This design was run with modified .lib files in place of the original ASAP7 PDK's. Gate delays, capacitances and power were changed (see the excerpt below), so these are not the results of the original ASAP7. The PDK's .lef, .gds and wire RC files are unchanged.

## src/rtl/agu_pkg.sv

```systemverilog
// rtl/agu_pkg.sv - shared types and constants for the AGU loop sequencer
package agu_pkg;

   typedef enum logic [1:0] {
      ST_IDLE  = 2'd0,
      ST_LOAD  = 2'd1,
      ST_ISSUE = 2'd2,
      ST_DONE  = 2'd3
   } state_t;

   localparam int BANK_A = 0;
   localparam int BANK_B = 1;
   localparam int BANK_C = 2;
   localparam int BANK_D = 3;

   localparam int AGU_ADDR_WIDTH = 12;

   // AGU start addresses carry two bits beyond the bank address
   function automatic int start_width(input int addr_width);
      return addr_width + 2;
   endfunction

endpackage

```

## src/rtl/agu_loop_ctr.sv

```systemverilog
// rtl/agu_loop_ctr.sv - loop index counter with programmable last value
// Counts 0..i_limit, returning to 0 on the increment taken at i_limit.
module agu_loop_ctr
   import agu_pkg::*;
#(
   parameter int WIDTH = 4
) (
   input  logic             clk,
   input  logic             rst,
   input  logic             i_clr,
   input  logic             i_inc,
   input  logic [WIDTH-1:0] i_limit,
   output logic             o_wrap,
   output logic             o_zero
);

   logic [WIDTH-1:0] r_count;

   always_ff @(posedge clk or posedge rst) begin
      if (rst) begin
         r_count <= '0;
      end else if (i_clr) begin
         r_count <= '0;
      end else if (i_inc) begin
         r_count <= o_wrap ? '0 : r_count + WIDTH'(1);
      end
   end

   assign o_wrap = (r_count == i_limit);
   assign o_zero = (r_count == '0);

endmodule

```

## src/rtl/agu_loop_seq.sv

```systemverilog
// rtl/agu_loop_seq.sv - row/column/inner loop sequencer driving the AGU banks
// A and B start registers double as the row/column address accumulators.
module agu_loop_seq
   import agu_pkg::*;
#(
   parameter int ADDR_WIDTH = AGU_ADDR_WIDTH,
   parameter int DIM_WIDTH  = 11,
   parameter int COL_WIDTH  = 4
) (
   input  logic                  clk,
   input  logic                  rst,
   input  logic                  start,
   input  logic [DIM_WIDTH-1:0]  cfg_rows,
   input  logic [COL_WIDTH-1:0]  cfg_cols,
   input  logic [DIM_WIDTH-1:0]  cfg_inner,
   input  logic [3:0]            cfg_stride,
   input  logic [ADDR_WIDTH+1:0] cfg_a_base,
   input  logic [ADDR_WIDTH+1:0] cfg_b_base,
   input  logic [ADDR_WIDTH+1:0] cfg_c_base,
   input  logic [ADDR_WIDTH+1:0] cfg_d_base,
   input  logic                  stall,
   output logic [ADDR_WIDTH+1:0] A_addr_start,
   output logic [ADDR_WIDTH+1:0] B_addr_start,
   output logic [ADDR_WIDTH+1:0] C_addr_start,
   output logic [ADDR_WIDTH+1:0] D_addr_start,
   output logic [3:0]            clr_en,
   output logic [3:0]            add_en,
   output logic [3:0]            stride,
   output logic                  mac_first,
   output logic                  mac_last,
   output logic                  busy,
   output logic                  done
);

   localparam int SW = start_width(ADDR_WIDTH);

   state_t r_state, w_next;

   logic [SW-1:0]        r_a_start, r_b_start, r_c_start, r_d_start, r_b_base;
   logic [3:0]           r_stride;
   logic [DIM_WIDTH-1:0] r_inner, r_k_last, r_r_last;
   logic [COL_WIDTH-1:0] r_c_last;

   logic w_go, w_zero_job, w_step, w_clr_ctr;
   logic w_k_wrap, w_k_zero, w_c_wrap, w_c_zero, w_r_wrap, w_r_zero;
   logic w_last_term;

   assign w_go        = (r_state == ST_IDLE) && start;
   assign w_zero_job  = (cfg_rows == '0) || (cfg_cols == '0) || (cfg_inner == '0);
   assign w_step      = (r_state == ST_ISSUE) && !stall;
   assign w_clr_ctr   = (r_state == ST_IDLE);
   assign w_last_term = w_step && w_k_wrap;

   agu_loop_ctr #(.WIDTH(DIM_WIDTH)) u_k_ctr (
      .clk(clk), .rst(rst), .i_clr(w_clr_ctr), .i_inc(w_step),
      .i_limit(r_k_last), .o_wrap(w_k_wrap), .o_zero(w_k_zero)
   );

   agu_loop_ctr #(.WIDTH(COL_WIDTH)) u_c_ctr (
      .clk(clk), .rst(rst), .i_clr(w_clr_ctr), .i_inc(w_last_term),
      .i_limit(r_c_last), .o_wrap(w_c_wrap), .o_zero(w_c_zero)
   );

   agu_loop_ctr #(.WIDTH(DIM_WIDTH)) u_r_ctr (
      .clk(clk), .rst(rst), .i_clr(w_clr_ctr), .i_inc(w_last_term && w_c_wrap),
      .i_limit(r_r_last), .o_wrap(w_r_wrap), .o_zero(w_r_zero)
   );

   always_ff @(posedge clk or posedge rst) begin
      if (rst) begin
         r_state <= ST_IDLE;
      end else begin
         r_state <= w_next;
      end
   end

   always_comb begin
      w_next = r_state;
      case (r_state)
         ST_IDLE:  if (start) w_next = w_zero_job ? ST_DONE : ST_LOAD;
         ST_LOAD:  w_next = ST_ISSUE;
         ST_ISSUE: if (w_last_term) w_next = (w_c_wrap && w_r_wrap) ? ST_DONE : ST_LOAD;
         ST_DONE:  w_next = ST_IDLE;
         default:  w_next = ST_IDLE;
      endcase
   end

   // Job configuration and address walk; the final term leaves addresses as they are
   always_ff @(posedge clk or posedge rst) begin
      if (rst) begin
         r_a_start <= '0;
         r_b_start <= '0;
         r_c_start <= '0;
         r_d_start <= '0;
         r_b_base  <= '0;
         r_stride  <= '0;
         r_inner   <= '0;
         r_k_last  <= '0;
         r_c_last  <= '0;
         r_r_last  <= '0;
      end else if (w_go) begin
         r_a_start <= cfg_a_base;
         r_b_start <= cfg_b_base;
         r_c_start <= cfg_c_base;
         r_d_start <= cfg_d_base;
         r_b_base  <= cfg_b_base;
         r_stride  <= cfg_stride;
         r_inner   <= cfg_inner;
         r_k_last  <= cfg_inner - DIM_WIDTH'(1);
         r_c_last  <= cfg_cols - COL_WIDTH'(1);
         r_r_last  <= cfg_rows - DIM_WIDTH'(1);
      end else if (w_last_term && !(w_c_wrap && w_r_wrap)) begin
         if (!w_c_wrap) begin
            r_b_start <= r_b_start + SW'(r_inner);
         end else begin
            r_b_start <= r_b_base;
            r_a_start <= r_a_start + SW'(r_inner);
         end
      end
   end

   // The first LOAD of a job is the only one seen with both row and column at zero
   always_comb begin
      clr_en    = '0;
      add_en    = '0;
      mac_first = 1'b0;
      mac_last  = 1'b0;
      busy      = 1'b0;
      done      = 1'b0;
      case (r_state)
         ST_LOAD: begin
            busy           = 1'b1;
            clr_en[BANK_A] = 1'b1;
            clr_en[BANK_B] = 1'b1;
            if (w_c_zero && w_r_zero) begin
               clr_en[BANK_C] = 1'b1;
               clr_en[BANK_D] = 1'b1;
            end
         end
         ST_ISSUE: begin
            busy = 1'b1;
            if (!stall) begin
               add_en[BANK_A] = 1'b1;
               add_en[BANK_B] = 1'b1;
               add_en[BANK_C] = w_k_wrap;
               add_en[BANK_D] = w_k_wrap;
               mac_first      = w_k_zero;
               mac_last       = w_k_wrap;
            end
         end
         ST_DONE:  done = 1'b1;
         default:  ;
      endcase
   end

   assign A_addr_start = r_a_start;
   assign B_addr_start = r_b_start;
   assign C_addr_start = r_c_start;
   assign D_addr_start = r_d_start;
   assign stride       = r_stride;

endmodule

```

## config.mk

```make
export PLATFORM = asap7
export DESIGN_NAME = agu_loop_seq
export DESIGN_NICKNAME = d
export VERILOG_FILES = /design/src/rtl/agu_pkg.sv /design/src/rtl/agu_loop_ctr.sv /design/src/rtl/agu_loop_seq.sv
export SDC_FILE = /design/constraint.sdc
export NUM_CORES = 1
export LEC_CHECK = 0
export ABC_AREA = 1
export BUFFER_PORTS_ARGS = -buffer_cell BUFx2_ASAP7_75t_R
export CAP_MARGIN = 20
export CORE_MARGIN = 2
export CORE_UTILIZATION = 40
export CORNER = TC
export CTS_CLUSTER_SIZE = 14
export DETAILED_ROUTE_END_ITERATION = 8
export PLACE_DENSITY = 0.69
export SYNTH_ARGS = -nofsm -noshare
export SYNTH_HDL_FRONTEND = slang
export SYNTH_SLANG_ARGS = --single-unit
export TC_NLDM_LIB_FILES = /design/modified/asap7sc7p5t_AO_RVT_TT_nldm_211120.lib /design/modified/asap7sc7p5t_INVBUF_RVT_TT_nldm_220122.lib /design/modified/asap7sc7p5t_OA_RVT_TT_nldm_211120.lib /design/modified/asap7sc7p5t_SIMPLE_RVT_TT_nldm_211120.lib /design/modified/asap7sc7p5t_SEQ_RVT_TT_nldm_220123.lib
```

## constraint.sdc

```tcl
# times in ps, capacitances in fF
create_clock -name clk -period 1040 [get_ports clk]
set_input_delay 104 -clock clk [delete_from_list [all_inputs] [get_ports clk]]
set_output_delay 104 -clock clk [all_outputs]
set_load 5 [all_outputs]
```

## asap7_excerpts/config.mk

```make
# From asap7/config.mk (excerpt)
# A value set with ?= is a default, which the design's own settings replace.
export DONT_USE_CELLS          = *x1p*_ASAP7* *xp*_ASAP7*
export DONT_USE_CELLS          += SDF* ICG*
export IO_PLACER_H             ?= M4
export IO_PLACER_V             ?= M5
export PLACE_DENSITY ?= 0.60
export MIN_ROUTING_LAYER       ?= M2
export MIN_CLK_ROUTING_LAYER   ?= M4
export MAX_ROUTING_LAYER       ?= M7
```

## asap7_excerpts/tech.lef

```lef
# From asap7/lef/asap7_tech_1x_201209.lef (excerpt)
LAYER M2
  TYPE ROUTING ;
  DIRECTION HORIZONTAL ;
  WIDTH 0.018 ;
  PITCH 0.045 0.036 ;
END M2
LAYER M3
  TYPE ROUTING ;
  DIRECTION VERTICAL ;
  PITCH 0.036 ;
  WIDTH 0.018 ;
END M3
LAYER M4
  TYPE ROUTING ;
  DIRECTION HORIZONTAL ;
  PITCH 0.048 ;
  WIDTH 0.024 ;
END M4
LAYER M5
  TYPE ROUTING ;
  DIRECTION VERTICAL ;
  PITCH 0.048 ;
  WIDTH 0.024 ;
END M5
LAYER M6
  TYPE ROUTING ;
  DIRECTION HORIZONTAL ;
  PITCH 0.064 ;
  WIDTH 0.032 ;
END M6
LAYER M7
  TYPE ROUTING ;
  DIRECTION VERTICAL ;
  PITCH 0.064 ;
  WIDTH 0.032 ;
  TYPE ROUTING ;
  DIRECTION VERTICAL ;
END M7
# From asap7/lef/asap7sc7p5t_28_R_1x_220121a.lef (excerpt)
SITE asap7sc7p5t
  CLASS CORE ;
  SIZE 0.054 BY 0.270 ;
END asap7sc7p5t
```

## asap7_excerpts/setRC.tcl

```tcl
# From asap7/setRC.tcl (excerpt)
# Resistance in kohm and capacitance in fF, per um of wire. Final timing uses extracted values instead.
set_layer_rc -layer M2 -resistance 4.62311E-02 -capacitance 1.84542E-01
set_layer_rc -layer M3 -resistance 3.63251E-02 -capacitance 1.53955E-01
set_layer_rc -layer M4 -resistance 2.03083E-02 -capacitance 1.89434E-01
set_layer_rc -layer M5 -resistance 1.93005E-02 -capacitance 1.71593E-01
set_layer_rc -layer M6 -resistance 1.18619E-02 -capacitance 1.76146E-01
set_layer_rc -layer M7 -resistance 1.25311E-02 -capacitance 1.47030E-01
set_wire_rc -signal -resistance 3.23151E-02 -capacitance 1.73323E-01
set_wire_rc -clock -resistance 5.13971E-02 -capacitance 1.44549E-01
```

## asap7_excerpts/modified/cells.lib

```liberty
/* Modified .lib (not the original ASAP7 values) */
/* An excerpt, not the whole library; the values are the modified ones that the flow read. Cells:
   for some kinds of gate, the type with the most instances after synthesis of the first run. It
   also covers part of the worst setup path after layout of the first run. Some of that path's arcs
   have their delay table, with only the index points near the path's slews and loads. Of an arc's
   conditions, only those that set its delay on the path are kept. Further tables are examples, with
   their first few index points only. All files have the units and conditions of the first. Other
   cells, attributes and tables are omitted. */
/* /design/modified/asap7sc7p5t_AO_RVT_TT_nldm_211120.lib (modified) */
library (asap7sc7p5t_AO_RVT_TT_nldm_211120) {
  delay_model : table_lookup;
  capacitive_load_unit (1,ff);
  leakage_power_unit : "1pW";
  time_unit : "1ps";
  voltage_unit : "1V";
  nom_voltage : 0.7;
  lu_table_template (delay_template_7x7_x1) {
    variable_1 : input_net_transition;
    variable_2 : total_output_net_capacitance;
  }
  power_lut_template (power_template_7x7_x1) {
    variable_1 : input_transition_time;
    variable_2 : total_output_net_capacitance;
  }
  cell (AO21x1_ASAP7_75t_R) {
    area : 0.08748;
    leakage_power () {
      value : 265.719;
    }
    pin (Y) {
      direction : output;
      function : "(A1 * A2) + (B)";
      timing () {
        related_pin : "B";
        timing_sense : positive_unate;
        timing_type : combinational;
        when : "(!A1 * A2)";
        cell_fall (delay_template_7x7_x1) {
          index_1 ("20, 40, 80");
          index_2 ("0.72, 1.44");
          values ( \
            "28.0638, 31.5194", \
            "32.9935, 36.5656", \
            "40.0699, 43.8076" \
          );
        }
      }
      internal_power () {
        related_pin : "B";
        when : "(!A1 * !A2)";
        rise_power (power_template_7x7_x1) {
          index_1 ("5, 10, 20");
          index_2 ("0.72, 1.44");
          values ( \
            "0.104104, 0.10828", \
            "0.0998194, 0.103759", \
            "0.0956211, 0.0989415" \
          );
        }
      }
    }
    pin (A1) {
      direction : input;
      capacitance : 0.66167;
    }
    pin (A2) {
      direction : input;
      capacitance : 0.678324;
    }
    pin (B) {
      direction : input;
      capacitance : 0.679177;
    }
  }
}
/* /design/modified/asap7sc7p5t_INVBUF_RVT_TT_nldm_220122.lib (modified) */
library (asap7sc7p5t_INVBUF_RVT_TT_nldm_211120) {
  lu_table_template (delay_template_7x7_x1) {
    variable_1 : input_net_transition;
    variable_2 : total_output_net_capacitance;
  }
  cell (BUFx2_ASAP7_75t_R) {
    area : 0.0729;
    leakage_power () {
      value : 326.058;
    }
    pin (Y) {
      direction : output;
      function : "A";
    }
    pin (A) {
      direction : input;
      capacitance : 0.512908;
    }
  }
  cell (BUFx3_ASAP7_75t_R) {
    area : 0.08748;
    pin (Y) {
      direction : output;
      function : "A";
      timing () {
        related_pin : "A";
        timing_sense : positive_unate;
        timing_type : combinational;
        cell_rise (delay_template_7x7_x1) {
          index_1 ("80, 160, 320");
          index_2 ("23.04, 46.08");
          values ( \
            "91.7493, 136.23", \
            "106.015, 150.653", \
            "124.78, 169.156" \
          );
        }
      }
    }
    pin (A) {
      direction : input;
      capacitance : 0.604406;
    }
  }
  cell (INVx1_ASAP7_75t_R) {
    area : 0.04374;
    leakage_power () {
      value : 104.364;
    }
    pin (Y) {
      direction : output;
      function : "!A";
    }
    pin (A) {
      direction : input;
      capacitance : 0.607529;
    }
  }
  cell (INVx6_ASAP7_75t_R) {
    area : 0.11664;
    pin (Y) {
      direction : output;
      function : "!A";
      timing () {
        related_pin : "A";
        timing_sense : negative_unate;
        timing_type : combinational;
        cell_rise (delay_template_7x7_x1) {
          index_1 ("20, 40, 80");
          index_2 ("92.16, 184.32");
          values ( \
            "79.0562, 147.444", \
            "87.163, 155.342", \
            "104.1, 172.193" \
          );
        }
      }
    }
    pin (A) {
      direction : input;
      capacitance : 3.41279;
    }
  }
}
/* /design/modified/asap7sc7p5t_OA_RVT_TT_nldm_211120.lib (modified) */
library (asap7sc7p5t_OA_RVT_TT_nldm_211120) {
  lu_table_template (delay_template_7x7_x1) {
    variable_1 : input_net_transition;
    variable_2 : total_output_net_capacitance;
  }
  cell (OAI21x1_ASAP7_75t_R) {
    area : 0.11664;
    leakage_power () {
      value : 374.027;
    }
    pin (Y) {
      direction : output;
      function : "(!A1 * !A2) + (!B)";
      timing () {
        related_pin : "A1";
        timing_sense : negative_unate;
        timing_type : combinational;
        cell_rise (delay_template_7x7_x1) {
          index_1 ("5, 10");
          index_2 ("0.72, 1.44");
          values ( \
            "11.5714, 14.7632", \
            "13.2704, 16.4942" \
          );
        }
      }
    }
    pin (A1) {
      direction : input;
      capacitance : 1.30151;
    }
    pin (A2) {
      direction : input;
      capacitance : 1.11442;
    }
    pin (B) {
      direction : input;
      capacitance : 1.46331;
    }
  }
}
/* /design/modified/asap7sc7p5t_SIMPLE_RVT_TT_nldm_211120.lib (modified) */
library (asap7sc7p5t_SIMPLE_RVT_TT_nldm_211120) {
  lu_table_template (delay_template_7x7_x1) {
    variable_1 : input_net_transition;
    variable_2 : total_output_net_capacitance;
  }
  power_lut_template (power_template_7x7_x1) {
    variable_1 : input_transition_time;
    variable_2 : total_output_net_capacitance;
  }
  cell (AND3x1_ASAP7_75t_R) {
    area : 0.08748;
    leakage_power () {
      value : 281.12;
    }
    pin (Y) {
      direction : output;
      function : "(A * B * C)";
      timing () {
        related_pin : "A";
        timing_sense : positive_unate;
        timing_type : combinational;
        cell_rise (delay_template_7x7_x1) {
          index_1 ("5, 10");
          index_2 ("0.72, 1.44, 2.88");
          values ( \
            "31.9787, 37.501, 46.9451", \
            "33.8705, 39.4619, 48.7976" \
          );
        }
      }
    }
    pin (A) {
      direction : input;
      capacitance : 0.483599;
    }
    pin (B) {
      direction : input;
      capacitance : 0.453472;
    }
    pin (C) {
      direction : input;
      capacitance : 0.452878;
    }
  }
  cell (MAJx2_ASAP7_75t_R) {
    area : 0.13122;
    leakage_power () {
      value : 359.853;
    }
    pin (Y) {
      direction : output;
      function : "(A * B) + (A * C) + (B * C)";
      timing () {
        related_pin : "A";
        timing_sense : positive_unate;
        timing_type : combinational;
        cell_rise (delay_template_7x7_x1) {
          index_1 ("5, 10, 20");
          index_2 ("1.44, 2.88");
          values ( \
            "20.9342, 24.649", \
            "22.3593, 26.0666", \
            "25.4841, 29.1769" \
          );
        }
      }
    }
    pin (A) {
      direction : input;
      capacitance : 0.705189;
    }
    pin (B) {
      direction : input;
      capacitance : 1.3307;
    }
    pin (C) {
      direction : input;
      capacitance : 1.13163;
    }
  }
  cell (NAND2x1_ASAP7_75t_R) {
    area : 0.08748;
    leakage_power () {
      value : 205.28;
    }
    pin (Y) {
      direction : output;
      function : "(!A) + (!B)";
    }
    pin (A) {
      direction : input;
      capacitance : 1.16842;
    }
    pin (B) {
      direction : input;
      capacitance : 1.16859;
    }
  }
  cell (NAND2x2_ASAP7_75t_R) {
    area : 0.1458;
    pin (Y) {
      direction : output;
      function : "(!A) + (!B)";
      timing () {
        related_pin : "B";
        timing_sense : negative_unate;
        timing_type : combinational;
        cell_fall (delay_template_7x7_x1) {
          index_1 ("80, 160, 320");
          index_2 ("5.76, 11.52");
          values ( \
            "39.7727, 57.1862", \
            "51.0911, 74.7457", \
            "63.3476, 95.8826" \
          );
        }
      }
    }
    pin (A) {
      direction : input;
      capacitance : 2.26802;
    }
    pin (B) {
      direction : input;
      capacitance : 2.40663;
    }
  }
  cell (NOR2x1_ASAP7_75t_R) {
    area : 0.08748;
    leakage_power () {
      value : 231.417;
    }
    pin (Y) {
      direction : output;
      function : "(!A * !B)";
      timing () {
        related_pin : "B";
        timing_sense : negative_unate;
        timing_type : combinational;
        cell_fall (delay_template_7x7_x1) {
          index_1 ("80, 160, 320");
          index_2 ("0.72, 1.44, 2.88");
          values ( \
            "20.1884, 25.9605, 35.1044", \
            "26.9752, 34.8514, 47.2917", \
            "36.3657, 47.0843, 63.6853" \
          );
        }
      }
      internal_power () {
        related_pin : "B";
        rise_power (power_template_7x7_x1) {
          index_1 ("5, 10, 20");
          index_2 ("0.72, 1.44");
          values ( \
            "0.152814, 0.155809", \
            "0.14797, 0.152578", \
            "0.144643, 0.147098" \
          );
        }
      }
    }
    pin (A) {
      direction : input;
      capacitance : 0.801088;
    }
    pin (B) {
      direction : input;
      capacitance : 0.813744;
    }
  }
  cell (OR3x1_ASAP7_75t_R) {
    area : 0.08748;
    leakage_power () {
      value : 203.5;
    }
    pin (Y) {
      direction : output;
      function : "(A) + (B) + (C)";
      timing () {
        related_pin : "A";
        timing_sense : positive_unate;
        timing_type : combinational;
        cell_rise (delay_template_7x7_x1) {
          index_1 ("5, 10, 20");
          index_2 ("0.72, 1.44");
          values ( \
            "10.2446, 12.601", \
            "11.5349, 13.8869", \
            "13.7487, 16.1063" \
          );
        }
      }
    }
    pin (A) {
      direction : input;
      capacitance : 0.550103;
    }
    pin (B) {
      direction : input;
      capacitance : 0.514348;
    }
    pin (C) {
      direction : input;
      capacitance : 0.514614;
    }
  }
  cell (TIEHIx1_ASAP7_75t_R) {
    area : 0.04374;
    leakage_power () {
      value : 1.63968;
    }
    pin (H) {
      direction : output;
      function : "1";
    }
  }
  cell (XOR2x2_ASAP7_75t_R) {
    area : 0.16038;
    leakage_power () {
      value : 485.769;
    }
    pin (Y) {
      direction : output;
      function : "(A * !B) + (!A * B)";
      timing () {
        related_pin : "A";
        timing_sense : positive_unate;
        timing_type : combinational;
        when : "!B";
        cell_rise (delay_template_7x7_x1) {
          index_1 ("5, 10, 20");
          index_2 ("1.44, 2.88, 5.76");
          values ( \
            "19.4857, 22.7904, 28.4541", \
            "20.5062, 23.8086, 29.4722", \
            "22.3982, 25.6853, 31.3291" \
          );
        }
      }
    }
    pin (A) {
      direction : input;
      capacitance : 0.976087;
    }
    pin (B) {
      direction : input;
      capacitance : 1.03035;
    }
  }
}
/* /design/modified/asap7sc7p5t_SEQ_RVT_TT_nldm_220123.lib (modified) */
library (asap7sc7p5t_SEQ_RVT_TT_nldm_220123) {
  lu_table_template (delay_template_7x7) {
    variable_1 : input_net_transition;
    variable_2 : total_output_net_capacitance;
  }
  power_lut_template (passive_power_template_7x1) {
    variable_1 : input_transition_time;
  }
  cell (DFFASRHQNx1_ASAP7_75t_R) {
    area : 0.37908;
    leakage_power () {
      value : 608.851;
    }
    pin (QN) {
      direction : output;
      function : "IQN";
      timing () {
        related_pin : "CLK";
        timing_sense : non_unate;
        timing_type : rising_edge;
        cell_rise (delay_template_7x7) {
          index_1 ("20, 40, 80");
          index_2 ("1.44, 2.88, 5.76");
          values ( \
            "54.1801, 61.6826, 74.0934", \
            "59.0757, 66.5878, 79.0021", \
            "66.0299, 73.542, 85.9562" \
          );
        }
      }
    }
    pin (CLK) {
      direction : input;
      capacitance : 0.407351;
      internal_power () {
        when : "(!D * !RESETN * !SETN * !QN)";
        rise_power (passive_power_template_7x1) {
          index_1 ("5, 10, 20");
          values ( \
            "0.304396, 0.301083, 0.29552" \
          );
        }
      }
    }
    pin (D) {
      direction : input;
      capacitance : 0.494278;
    }
    pin (RESETN) {
      direction : input;
      capacitance : 0.651015;
    }
    pin (SETN) {
      direction : input;
      capacitance : 0.949916;
    }
    ff (IQN,IQNN) {
      clear : "!SETN";
      clocked_on : "CLK";
      next_state : "!D";
      preset : "!RESETN";
    }
  }
}
```

# results with the modified .lib
# --- Yosys cells after proc, flatten, opt, wreduce, memory -nomap -nowiden ---
# Index checks and enable logic that the tools add are counted.
word_totals:
  inputBits: 90
  regBits: 139
  output_inout_bits: 72
  mem_bits_rw: 0
  mem_bits_ro: 0
  latchBits: 0
  mem_count: 0
  word_cells: 86
op_classes:
  mul: 0
  magnitude_cmp: 0
  shift: 0
  div: 0
  add_sub_neg: 8
  n_reduce_logical: 26
  eq_ne: 8
  bitwise_logic: 0
  mux: 30
ops:
  columns: ["op", "n"]
  rows:
  - ["14-bit two-way mux", 6]
  - ["11-bit two-way mux", 6]
  - ["11-bit logical NOT", 4]
  - ["14-bit by 11-bit adder with 14-bit output", 2]
  - ["4-bit two-way mux", 6]
  - ["11-bit by 1-bit adder with 11-bit output, second input constant", 2]
  - ["11-bit == test", 2]
  - ["11-bit by 1-bit subtractor with 11-bit output, second input constant", 2]
  - ["2-bit two-way mux", 5]
  - ["2-bit nonzero test", 5]
  - ["4-bit logical NOT", 2]
  - ["2-bit one-hot mux with 4 select lines", 1]
  - ["1-bit logical AND", 7]
  - ["1-bit two-way mux", 6]
  - ["4-bit by 1-bit adder with 4-bit output, second input constant", 1]
  - ["2-bit == test, second input constant", 2]
  - ["4-bit == test", 1]
  - ["2-bit inequality test, second input constant", 2]
  - ["2-bit AND reduction", 2]
  - ["4-bit by 1-bit subtractor with 4-bit output, second input constant", 1]
  - ["2-bit by 1-bit == test with 1-bit output, second input constant", 1]
  - ["1-bit logical NOT", 2]
  - ["2-bit logical NOT", 1]
  - ["1-bit logical OR", 2]
  - ["2-bit OR reduction", 1]

# --- Logic depth before layout (Yosys ltp) ---
# Gate-level depths: netlist of the first run.
depth:
  ltp_word: 6
  depth_mapped: 13
  mapped_depth_nobuf: 12

# --- Cells and area by module ---
# From an unflattened synthesis of the first run, not the netlist that was laid out.
unflattened:
  hier_cells: 1038
  hier_area_um2: 137.621
by_module_without_submodules:
  columns: ["module", "n_inst", "seq_area_each_um2", "cells_each", "area_per_inst_um2"]
  rows:
  - ["agu_loop_seq", 1, 42.836, 846, 109.496]
  - ["agu_loop_ctr at u_k_ctr ...", 2, 4.170, 81, 11.795]
  - ["agu_loop_ctr at u_c_ctr", 1, 1.516, 30, 4.534]

# --- Worst setup path after synthesis of the first run ---
# OpenSTA, ideal clock, no wires.
synth_timing:
  kind: "input to output"
  from: "input port stall"
  to: "output port add_en[2]"
  arrival_time_ps: 305.5
  n_path_buf: 2
  slack_ps: 630.5
  stages: 6
  path_cell_list: "INVx1 > AND3x1 > BUFx6f > NAND2x2 > INVx1 > BUFx2"
synth_via:
  elab_chain_cells: 2
synth_rtl:
  columns: ["item", "line_no", "rtl"]
  rows:
  - ["start, declared", "agu_loop_seq.sv:21", "input logic stall,"]
  - ["4-bit two-way mux", "agu_loop_seq.sv:142", "if (!stall) begin"]
  - ["4-bit two-way mux", "agu_loop_seq.sv:130", "case (r_state)"]
  - ["end, declared", "agu_loop_seq.sv:27", "output logic [3:0] add_en,"]
# No other way between the ends.

# --- Worst setup path after layout of the first run ---
layout_timing:
  from: "register r_state[0]"
  to: "register r_d_start[6] (netlist: D_addr_start[6])"
layout_via:
  elab_chain_cells: 2
layout_rtl:
  columns: ["item", "line_no", "rtl"]
  rows:
  - ["start, declared", "agu_loop_seq.sv:37", "state_t r_state, w_next;"]
  - ["start signal, assigned", "agu_loop_seq.sv:73", "r_state <= w_next;"]
  - ["2-bit logical NOT", "agu_loop_seq.sv:48", "assign w_go = (r_state == ST_IDLE) && start;"]
  - ["1-bit logical AND", "agu_loop_seq.sv:48", null]
  - ["end signal, assigned", "agu_loop_seq.sv:105", "r_d_start <= cfg_d_base;"]
  - ["end, declared", "agu_loop_seq.sv:39", "logic [SW-1:0] r_a_start, r_b_start, r_c_start, r_d_start, r_b_base;"]
# No other way between the ends.
# A chain may end at the register's enable or synchronous reset.

# --- Use of the excerpt's cells after synthesis of the first run ---
synth_cell_usage:
  columns: ["lib_cell", "n", "area_um2"]
  rows:
  - ["NOR2x1", 193, 16.884]
  - ["DFFASRHQNx1", 139, 52.692]
  - ["INVx1", 133, 5.817]
  - ["AO21x1", 116, 10.148]
  - ["OAI21x1", 73, 8.515]
  - ["OR3x1", 60, 5.249]
  - ["XOR2x2", 42, 6.736]
  - ["BUFx2", 30, 2.187]
  - ["AND3x1", 28, 2.449]
  - ["NAND2x1", 26, 2.274]
  - ["BUFx3", 15, 1.312]
  - ["MAJx2", 4, 0.525]
  - ["NAND2x2", 2, 0.292]
  - ["TIEHIx1", 1, 0.044]
  - ["other types (28)", 179, 23.678]
  - ["total", 1041, 138.802]

# --- Cell delays on the worst setup path of the routed design of the first run ---
# With extracted wires. A load is pins plus wire; the timer also models wire resistance, so a delay can differ from the table's value at that load.
layout_path_start:
  kind: "register to register"
  launch_clk_at_ps: 126.5
layout_path_arcs:
  columns: ["lib_cell", "arc", "edge_in_out", "wire_delay_in_ps", "input_transition_ps", "load_fF", "cell_delay_ps"]
  rows:
  - ["DFFASRHQNx1", "CLK->QN", "rise->rise", 0.0, 21.2, 5.57, 73.1]
  - ["INVx2", "A->Y", "rise->fall", 0.8, 55.8, 3.03, 22.1]
  - ["NOR2x2", "B->Y", "fall->rise", 0.1, 25.2, 21.58, 51.7]
  - ["NAND2x2", "B->Y", "rise->fall", 3.7, 105.5, 9.13, 54.3]
  - ["INVx6", "A->Y", "fall->rise", 0.9, 72.9, 102.80, 81.8]
  - ["BUFx3", "A->Y", "rise->rise", 62.5, 273.2, 43.03, 152.7]
  - ["NOR2x1", "B->Y", "rise->fall", 13.5, 209.4, 0.83, 31.2]
  - ["AO21x1", "B->Y", "fall->fall", 0.1, 36.6, 0.63, 31.7]
layout_capture:
  arrival_time_ps: 706.8
  required_time_ps: 1158.9
  slack_ps: 452.1

# results with the modified .lib
==> out/qor.yml, run 1 <==
logic_synthesis:
  yosys_warnings: 1
  synth_top_area_share_pct: 38.0
  async_flop_share_pct: 100
  synth_top_area_cell: "DFFASRHQNx1"
  seq_area_frac_synth_pct: 38.0
  syn_area_um2: 139
  postSynthAreaPerCell_um2: 0.133
  syn_inst: 1041
  ys_types: 42
  synth-main-ff-cell: "DFFASRHQNx1"
  ys_ff_latch: 139
  synthTopCellsByArea: "DFFASRHQNx1 (38%), NOR2x1 (12%), AO21x1 (7.3%)"
routing:
  drt_wl_total_um: 3190
  num_vias: 9837
  drt_iter0_drc: 130
  firstDrtPassIters: 4
  viasPerCell: 6.62
  routedWlPerCell_um: 2.14
  antenna_left: 0
  route.detailed.drc: 0
sta:
  slew_headroom_pct: 9.09
  worst_slew_pin_slew_ps: 291
  setup_viol: 0
  rsz0062_at_grt: "false"
  fin_crit_sh_pct: 56.5
  period_minus_slack_ps: 588
  clock_skew_ps: 8.39
  fin_setup_tns_ps: 0
  hold_viol_final: 0
  drv_slew: 0
  fmax_mhz: 1700
placement:
  gp_congestion: 0.571
  io_buffers: 161
  dp_hpwl_um: 2480
cts:
  postCtsSetupRepairBufs: 0
  clock_latency_ps: 129
  cts-buffers-inserted: 17
  ctsHoldBuffers: 3
  clkTransAtPathRegs_ps: 22
  htreeDepth: 4
  clock-root-buffer: "BUFx4"
  cts.repair.resized: 0
  clock-sinks: 139
  cts_tree: "done"
  ctsLongestPathBuffers: 2
die:
  fp.coreArea_um2: 341
  rows: 68
  start_util_pct: 40.7
  io_pins: 162
  die_height_um: 22.6
  die_x_um: 22.6
  die-area_um2: 512
worst_setup_path:
  path_delay_family: "buffers and inverters"
  ff2ff_setup_slack_ps: 452
  arrival_ps: 707
  r2r-start: "r_state[0]$_DFFE_PP0P_"
  worstPathRequired_ps: 1159
  end_kind: "flop"
  max_stage_delay_ps: 153
  critical_path_class: "flop to flop"
  crit_fanout: 110
  worstPathCellList: "INVx2, NOR2x2, NAND2x2, INVx6, BUFx3, NOR2x1, AO21x1"
  path_buf_inv: 3
  r2r-end: "D_addr_start[6]$_DFFE_PP0P_"
  startpoint_type: "flop"
  ff2ff_path_depth: 7
  critPathSlowestCell: "BUFx3"
worst_hold_path:
  holdCritPathClass: "input pin to flop"
  hp-start: "cfg_d_base[9]"
  hold_path_depth: 2
  hold_end: "D_addr_start[9]$_DFFE_PP0P_"
status:
  status: "finished clean"
cells_and_area:
  multi_input_area_um2: 74.2
  area_delta_synth_final_pct: 17.6
  num_antenna_cells: 0
  final_cell_mix: "NOR2x1 (193), BUFx2 (193), DFFASRHQNx1 (139), TIEHIx1 (139), INVx1 (132)"
  fillers: 1787
  drive_gt1_share_pct: 27.4
  nNetsFinal: 1430
  regArea_um2: 52.7
power_and_ir_drop:
  power.leakage_nw: 346
  fin_total_pwr_mw: 0.339
  power_density_mw_per_mm2: 2080
  ir_drop_v: 0.000949
global_route:
  overflow: 0
  grt_pass1_wl_um: 4910
  track_usage_pct: 7.48
  grt_max_degree: 111
  grt_pass1_vias: 9078
run:
  drv_cap: 0
==> area by class of cell <==
cell class                 count  share of cell area [%]
tap                          136                    2.43
timing repair buffer         195                    8.74
clock inverter                 7                   0.304
inverter                     140                    3.93
sequential                   139                    32.3
tie                          139                    3.73
multi-input combinational    705                    45.5
clock buffer                  25                    3.13
==> cells in the mapped netlist (4+ instances only) <==
| library cell | number |
|---|---|
| AND2x2 | 11 |
| AND3x1 | 28 |
| AND4x1 | 5 |
| AO21x1 | 116 |
| AOI21x1 | 25 |
| BUFx12f | 4 |
| BUFx2 | 30 |
| BUFx3 | 15 |
| BUFx6f | 6 |
| DFFASRHQNx1 | 139 |
| INVx1 | 133 |
| MAJx2 | 4 |
| NAND2x1 | 26 |
| NOR2x1 | 193 |
| NOR2x2 | 11 |
| NOR3x1 | 22 |
| OA21x2 | 13 |
| OAI21x1 | 73 |
| OR2x2 | 14 |
| OR3x1 | 60 |
| OR4x1 | 10 |
| XNOR2x2 | 33 |
| XOR2x2 | 42 |
==> report_power, final <==
part           total (mW)  switching [mW]  internal, mW
logic              0.0329          0.0160        0.0166
clock network       0.151          0.0603        0.0911
registers           0.155         0.00563         0.149
total               0.339          0.0819         0.257
==> metal layers <==
layer  vias to the layer above  GRT usage [%]  routed length (µm)
M4                         147           2.70                 316
M7                           -              0                   0
M5                           0           3.12                 191
M2                        5371           15.9                1130
M3                         544           14.8                1550
M6                           0              0                   0
M1                        3775              -                   -
==> worst max-delay path by stage <==
stage / from / end / slack [ps] / cells past startpoint
2_1_floorplan: rst / A_addr_start[0]$_DFFE_PP0P_ / 565 / 1
3_3_place_gp: start / D_addr_start[11]$_DFFE_PP0P_ / 486 / 6
3_5_place_dp: start / C_addr_start[13]$_DFFE_PP0P_ / 465 / 6
4_1_cts: r_state[0]$_DFFE_PP0P_ / D_addr_start[11]$_DFFE_PP0P_ / 495 / 7
5_1_grt: r_state[0]$_DFFE_PP0P_ / D_addr_start[6]$_DFFE_PP0P_ / 435 / 7
6_report: r_state[0]$_DFFE_PP0P_ / D_addr_start[6]$_DFFE_PP0P_ / 452 / 7
==> cells by family after synthesis <==
logic type                 after synthesis  share of synthesized area [%]
AOI/OAI and AO/OA                      236                           17.4
xor gates and xnor gates                76                           8.79
adders and majority gates                7                          0.819
buffers and inverters                  196                           8.55
DFF                                    139                           38.0
other                                    1                         0.0315
and+or+nand+nor                        386                           26.4
==> sequential cells by signal (all words and copies together) (netlist names) <==
signal and flops:
r_state 2, D_addr_start 14, r_k_last 11, r_r_last 11, r_b_base 14, B_addr_start 14
u_c_ctr.r_count 4, r_inner 11, u_k_ctr.r_count 11, r_c_last 4, A_addr_start 14, stride 4
C_addr_start 14, u_r_ctr.r_count 11
==> worst register-to-register path, delay by kind of cell (launching register included) <==
kind	cells	stage delay, ps
AND/OR/NAND/NOR	3	155
buffers and inverters	3	321
AO/OA/AOI/OAI	1	32
flip-flops	1	73
==> per-stage QoR <==
stage               util (%)  cells  hold WS [ps]  setup WS [ps]  cell area [µm²]
floorplan                  -   1179          53.1            565              145
global route            47.9   1486         0.103            435              163
CTS                     47.3   1458        0.0852            495              161
finish                  47.9   1486          8.30            452              163
global placement        45.5   1423          55.8            486              155
detailed placement      45.5   1423          55.8            465              155
No activity file was read; power rests on OpenSTA's default activity.
==> inputs of run 2 (changes only) <==
- clock period: 1040 -> 550 ps (I/O delays scaled with it)
# results with the modified .lib
==> run 2 against run 1 <==
Against the previous run:
- critical path depth fell by 2
- global-route usage rose by 0.18 points
- combinational power rose by 130%
- final cell count rose by 7.9%
- flip-flop and latch count did not move
- largest power group unchanged
- wire length rose by 3.2%
- count of clock-buffer cells in the layout did not move
- worst hold slack got worse by 6.7 ps
- die area did not move
- non-clock buffer count rose by 123
- highest routed layer unchanged
- clock power rose by 68%
- core utilization rose by 2.4 points
==> out/qor.yml, run 2 (synthesis results as in run 1) <==
status:
  status: "finished clean"
global_route:
  grt_max_degree: 87
  grt_pass1_wl_um: 5060
  grt_pass1_vias: 9630
  overflow: 0
  track_usage_pct: 7.66
worst_setup_path:
  critical_path_class: "flop to primary output"
  critPathSlowestCell: "DFFASRHQNx1"
  startpoint_type: "flop"
  r2r-end: "r_inner[10]$_DFFE_PP0P_"
  ff2ff_path_depth: 8
  path_depth: 5
  crit_fanout: 6
  end_kind: "primary output"
  arrival_ps: 411
  worstPathCellList: "INVx3, AND3x1, NAND2x2, INVx1, BUFx2"
  critPathLaunch: "r_state[1]$_DFFE_PP0P_"
  ff2ff_setup_slack_ps: 104
  worstPathRequired_ps: 495
  r2r-start: "r_state[0]$_DFFE_PP0P_"
  path_buf_inv: 3
  path_delay_family: "buffers and inverters"
  max_stage_delay_ps: 74
power_and_ir_drop:
  clockPowerShare_pct: 40.7
  ir_drop_v: 0.00185
  switching_power_mw: 0.150
  fin_total_pwr_mw: 0.621
  seqPwrFrac_pct: 47.2
  internal_power_mw: 0.471
  p_comb_share_pct: 12.1
  power.leakage_nw: 366
  power_density_mw_per_mm2: 3620
  p_sw_share_pct: 24.1
die:
  die_height_um: 22.6
  die-area_um2: 512
  rows: 68
  die_x_um: 22.6
  io_pins: 162
  fp.coreArea_um2: 341
  start_util_pct: 40.7
cells_and_area:
  area_delta_synth_final_pct: 23.6
  final_cell_mix: "BUFx2 (314), NOR2x1 (193), DFFASRHQNx1 (139), TIEHIx1 (139), INVx1 (132)"
  final_common_cell: "BUFx2"
  postLayoutCellArea_um2: 172
  nNetsFinal: 1553
  post-route-util_pct: 50.3
  instances_no_fill: 1604
  num_antenna_cells: 0
  drive_gt1_share_pct: 33.2
  fillers: 1814
sta:
  setup_viol: 0
  worst_slew_pin_slew_ps: 253
  rsz0062_at_grt: "false"
  period_minus_slack_ps: 466
  drv_slew: 0
  fin_setup_tns_ps: 0
  slew_headroom_pct: 20.9
  hold_viol_final: 0
  clock_skew_ps: 8.47
  fmax_mhz: 2140
  fin_crit_sh_pct: 84.8
cts:
  cts.repair.resized: 0
  htreeDepth: 4
  clock-root-buffer: "BUFx4"
  clock-sinks: 139
  clock_latency_ps: 129
  clkTransAtPathRegs_ps: 22
  cts-buffers-inserted: 17
  ctsLongestPathBuffers: 2
  cts_tree: "done"
routing:
  route.detailed.drc: 0
  routedWlPerCell_um: 2.05
  drt_wl_total_um: 3290
  drt_iter0_drc: 202
  num_vias: 10522
  antenna_left: 0
  viasPerCell: 6.56
  firstDrtPassIters: 4
placement:
  dp_hpwl_um: 2500
  dpl-instance-area_um2: 156
  io_buffers: 161
  dp.cells: 1428
  gp_congestion: 0.581
worst_hold_path:
  holdCritPathClass: "input pin to async pin"
run:
  drv_cap: 0
-- run 2: worst max-delay path by stage --
| stage | to |
|---|---|
| 2_1_floorplan | A_addr_start[0]$_DFFE_PP0P_ |
| 4_1_cts | add_en[3] |
| 3_5_place_dp | A_addr_start[9]$_DFFE_PP0P_ |
| 3_3_place_gp | A_addr_start[9]$_DFFE_PP0P_ |
| 5_1_grt | mac_last |
| 6_report | add_en[3] |
-- run 2: routing by layer --
| metal | wire length, µm | share of wire (%) | vias to the layer above | track usage, % |
|---|---|---|---|---|
| M7 | 0 | 0 | - | 0 |
| M6 | 0 | 0 | 0 | 0 |
| M5 | 158 | 4.8 | 0 | 2.31 |
| M4 | 273 | 8.3 | 139 | 2.05 |
| M3 | 1630 | 49 | 565 | 15.6 |
| M2 | 1230 | 37 | 5801 | 17.3 |
| M1 | - | - | 4017 | - |
-- run 2: layout make-up --
class	instances	area, µm²	share of cell area (%)
Multi-Input combinational cell	705	74.2	43.3
Clock inverter	2	0.117	0.0680
Sequential cell	139	52.7	30.7
Timing Repair Buffer	318	23.5	13.7
Inverter	140	6.42	3.74
Clock buffer	25	4.51	2.63
Tap cell	136	3.97	2.31
Tie cell	139	6.08	3.55
-- run 2: metrics by stage --
stage	setup slack [ps]	hold WS [ps]
4_1_cts	76.8	0.373
3_5_place_dp	114	55.3
5_1_grt	59.6	0.154
2_1_floorplan	124	53.1
3_3_place_gp	124	55.1
6_report	83.6	1.61
-- run 2: power groups by stage --
stage | clock [mW] | combinational, mW | sequential [mW]
6_report | 0.253 | 0.0750 | 0.293
5_1_grt | 0.263 | 0.0794 | 0.294
4_1_cts | 0.255 | 0.0745 | 0.293
3_5_place_dp | 0 | 0.0586 | 0.302
3_3_place_gp | 0 | 0.0581 | 0.302
2_1_floorplan | 0 | 0.0414 | 0.302
-- run 2: worst min-delay path, delay by kind of cell --
family | cells | cell delay, ps
buffers and inverters | 3 | 112
-- run 2: repair_timing --
item,4_1_cts,5_1_grt
hold buffers,146,3
setup buffers,0,0
endpoints found under the hold margin,188,3
==> inputs of run 3 (changes only) <==
- PLACE_DENSITY: 0.69 -> 0.71
- clock period: 550 -> 400 ps (I/O delays scaled with it)
# results with the modified .lib
==> run 3 against run 2 <==
Against the previous run:
- first-iteration DRC count rose by 2.5%
- final area increased by 8.2%
- global-route usage grew 0.69 points
- the flow now finishes with violations (setup timing)
- combinational power rose by 91%
- worst hold slack improved by 2.4 ps
- sequential share of layout area down 2.3 points
- clock power is 51% higher
- via count is 7.3% higher
==> out/qor.yml, run 3 (synthesis results as in run 1) <==
status:
  status: "finished with violations"
  violations: "setup timing"
sta:
  clock_skew_ps: 8.50
  setup_viol: 1
  fin_ws_ps: -3.48
  drv_slew: 0
  fmax_mhz: 2480
  period_minus_slack_ps: 403
  hold_viol_final: 0
  fin_crit_sh_pct: 101
  rsz0062_at_grt: "true"
  worst_slew_pin_slew_ps: 160
  slew_headroom_pct: 50.0
  fin_setup_tns_ps: -3.48
worst_setup_path:
  path_delay_family: "simple AND/OR/NAND/NOR gates"
  max_stage_delay_ps: 65
  arrival_ps: 363
  critPathSlowestCell: "DFFASRHQNx1"
  startpoint_type: "flop"
  ff2ff_path_depth: 9
  worstPathRequired_ps: 360
  path_buf_inv: 3
  path_depth: 5
  worstPathCellList: "INVx3, AND3x4, BUFx6f, AND4x1, BUFx3"
  crit_fanout: 2
  end_kind: "primary output"
  critical_path_class: "flop to primary output"
routing:
  firstDrtPassIters: 6
  routedWlPerCell_um: 2.02
  wl_m3_um: 1810
  route.detailed.drc: 0
  drt_wl_total_um: 3550
  drt-m2-wl_um: 1250
  wl_m4_um: 299
  drt_iter0_drc: 207
  antenna_left: 0
  viasPerCell: 6.42
  num_vias: 11289
global_route:
  overflow: 0
  grt_pass1_wl_um: 5510
  grt_pass1_vias: 10689
  track_usage_pct: 8.35
  grt_max_degree: 59
power_and_ir_drop:
  fin_total_pwr_mw: 0.920
  power.leakage_nw: 419
  power_density_mw_per_mm2: 4960
  switching_power_mw: 0.230
  seqPwrFrac_pct: 42.9
  ir_drop_v: 0.00217
  p_sw_share_pct: 25.0
  p_comb_share_pct: 15.5
  internal_power_mw: 0.690
  clockPowerShare_pct: 41.6
run:
  drv_cap: 0
placement:
  gp_congestion: 0.574
  dp_hpwl_um: 2540
  io_buffers: 161
cts:
  clkTransAtPathRegs_ps: 23
  clock-sinks: 139
  clock_latency_ps: 130
  cts_tree: "done"
  htreeDepth: 4
  ctsLongestPathBuffers: 2
  cts-buffers-inserted: 17
  clock-root-buffer: "BUFx4"
worst_hold_path:
  holdCritPathClass: "input pin to async pin"
die:
  fp.coreArea_um2: 341
  die_x_um: 22.6
  die_height_um: 22.6
  io_pins: 162
  start_util_pct: 40.7
  die-area_um2: 512
  rows: 68
cells_and_area:
  final_cell_mix: "BUFx2 (395), NOR2x1 (192), DFFASRHQNx1 (139), TIEHIx1 (139), INVx1 (129)"
  post-route-util_pct: 54.4
  num_antenna_cells: 0
  final_common_cell: "BUFx2"
  nNetsFinal: 1703
  drive_gt1_share_pct: 40.0
  area_delta_synth_final_pct: 33.7
## run 3: cell types whose count changed in the layout (fill, tap and decap cells not counted), moves of 2 or more
cell     delta
INVx2       +5
BUFx2      +81
INVx1       -3
NOR2x2      +2
BUFx3      +52
BUFx6f     +11
BUFx16f     +2
INVx3       +4
## run 3: routing by layer
metal  track usage [%]  up-vias  part of all wire [%]
M1                   -     4322                     -
M2                18.1     6176                    35
M3                17.7      649                    51
M4                1.93      142                   8.4
M5                2.78        0                   5.1
M6                   0        0                     0
M7                   0        -                     0
## run 3: what timing repair did
action                                 4_1_cts  5_1_grt
setup endpoints to repair                    8       30
pin swaps                                    2        4
setup buffers                               40        5
cloned                                       0        1
resized for setup                           25        9
hold buffers                               239        2
endpoints found under the hold margin      166        3
## run 3: path summary, 6_finish.rpt
check	from	end	slack, ps
worst max-delay path	r_state[1]$_DFFE_PP0P_	mac_first	-3
worst min-delay path	rst	C_addr_start[2]$_DFFE_PP0P_	4
worst max register to register	r_state[0]$_DFFE_PP0P_	C_addr_start[7]$_DFFE_PP0P_	17
worst min register to register	r_k_last[4]$_DFFE_PP0P_	r_k_last[4]$_DFFE_PP0P_	55
max in group asynchronous	rst	u_k_ctr.r_count[1]$_DFFE_PP0P_	243
min in group clk	cfg_inner[7]	r_k_last[8]$_DFFE_PP0P_	5
## run 3: power groups by stage
stage	clock network, mW	logic, mW	registers, mW
6_report	0.383	0.143	0.395
4_1_cts	0.387	0.139	0.394
3_3_place_gp	0	0.0815	0.414
2_1_floorplan	0	0.0569	0.414
3_5_place_dp	0	0.0819	0.414
5_1_grt	0.400	0.150	0.395
## run 3: per-stage QoR
step	instances	area, µm²	hold WS (ps)	setup slack (ps)
finish	1759	186	3.97	-3.48
global route	1759	186	0.345	-21.0
CTS	1751	184	0.598	-15.6
detailed placement	1440	157	55.5	33.5
global placement	1440	157	55.1	38.6
floorplan	1179	145	38.1	44.6
## run 3: cell type report
| class | instances | area (µm²) |
|---|---|---|
| fill | 1714 | 155 |
| tie | 139 | 6.08 |
| timing repair buffer | 467 | 36.2 |
| multi-input combinational | 706 | 74.8 |
| clock buffer | 23 | 4.75 |
| sequential | 139 | 52.7 |
| inverter | 140 | 6.47 |
| tap | 136 | 3.97 |
| clock inverter | 9 | 0.598 |
## run 3: worst reg2reg max path, stage delays in order, from the launching register on
cell	delay, ps
DFFASRHQNx1	59
BUFx3	41
INVx2	17
NOR2x2	16
NAND2x2	27
INVx6	29
BUFx12f	58
BUFx6f	72
NOR2x1	18
AO21x1	23
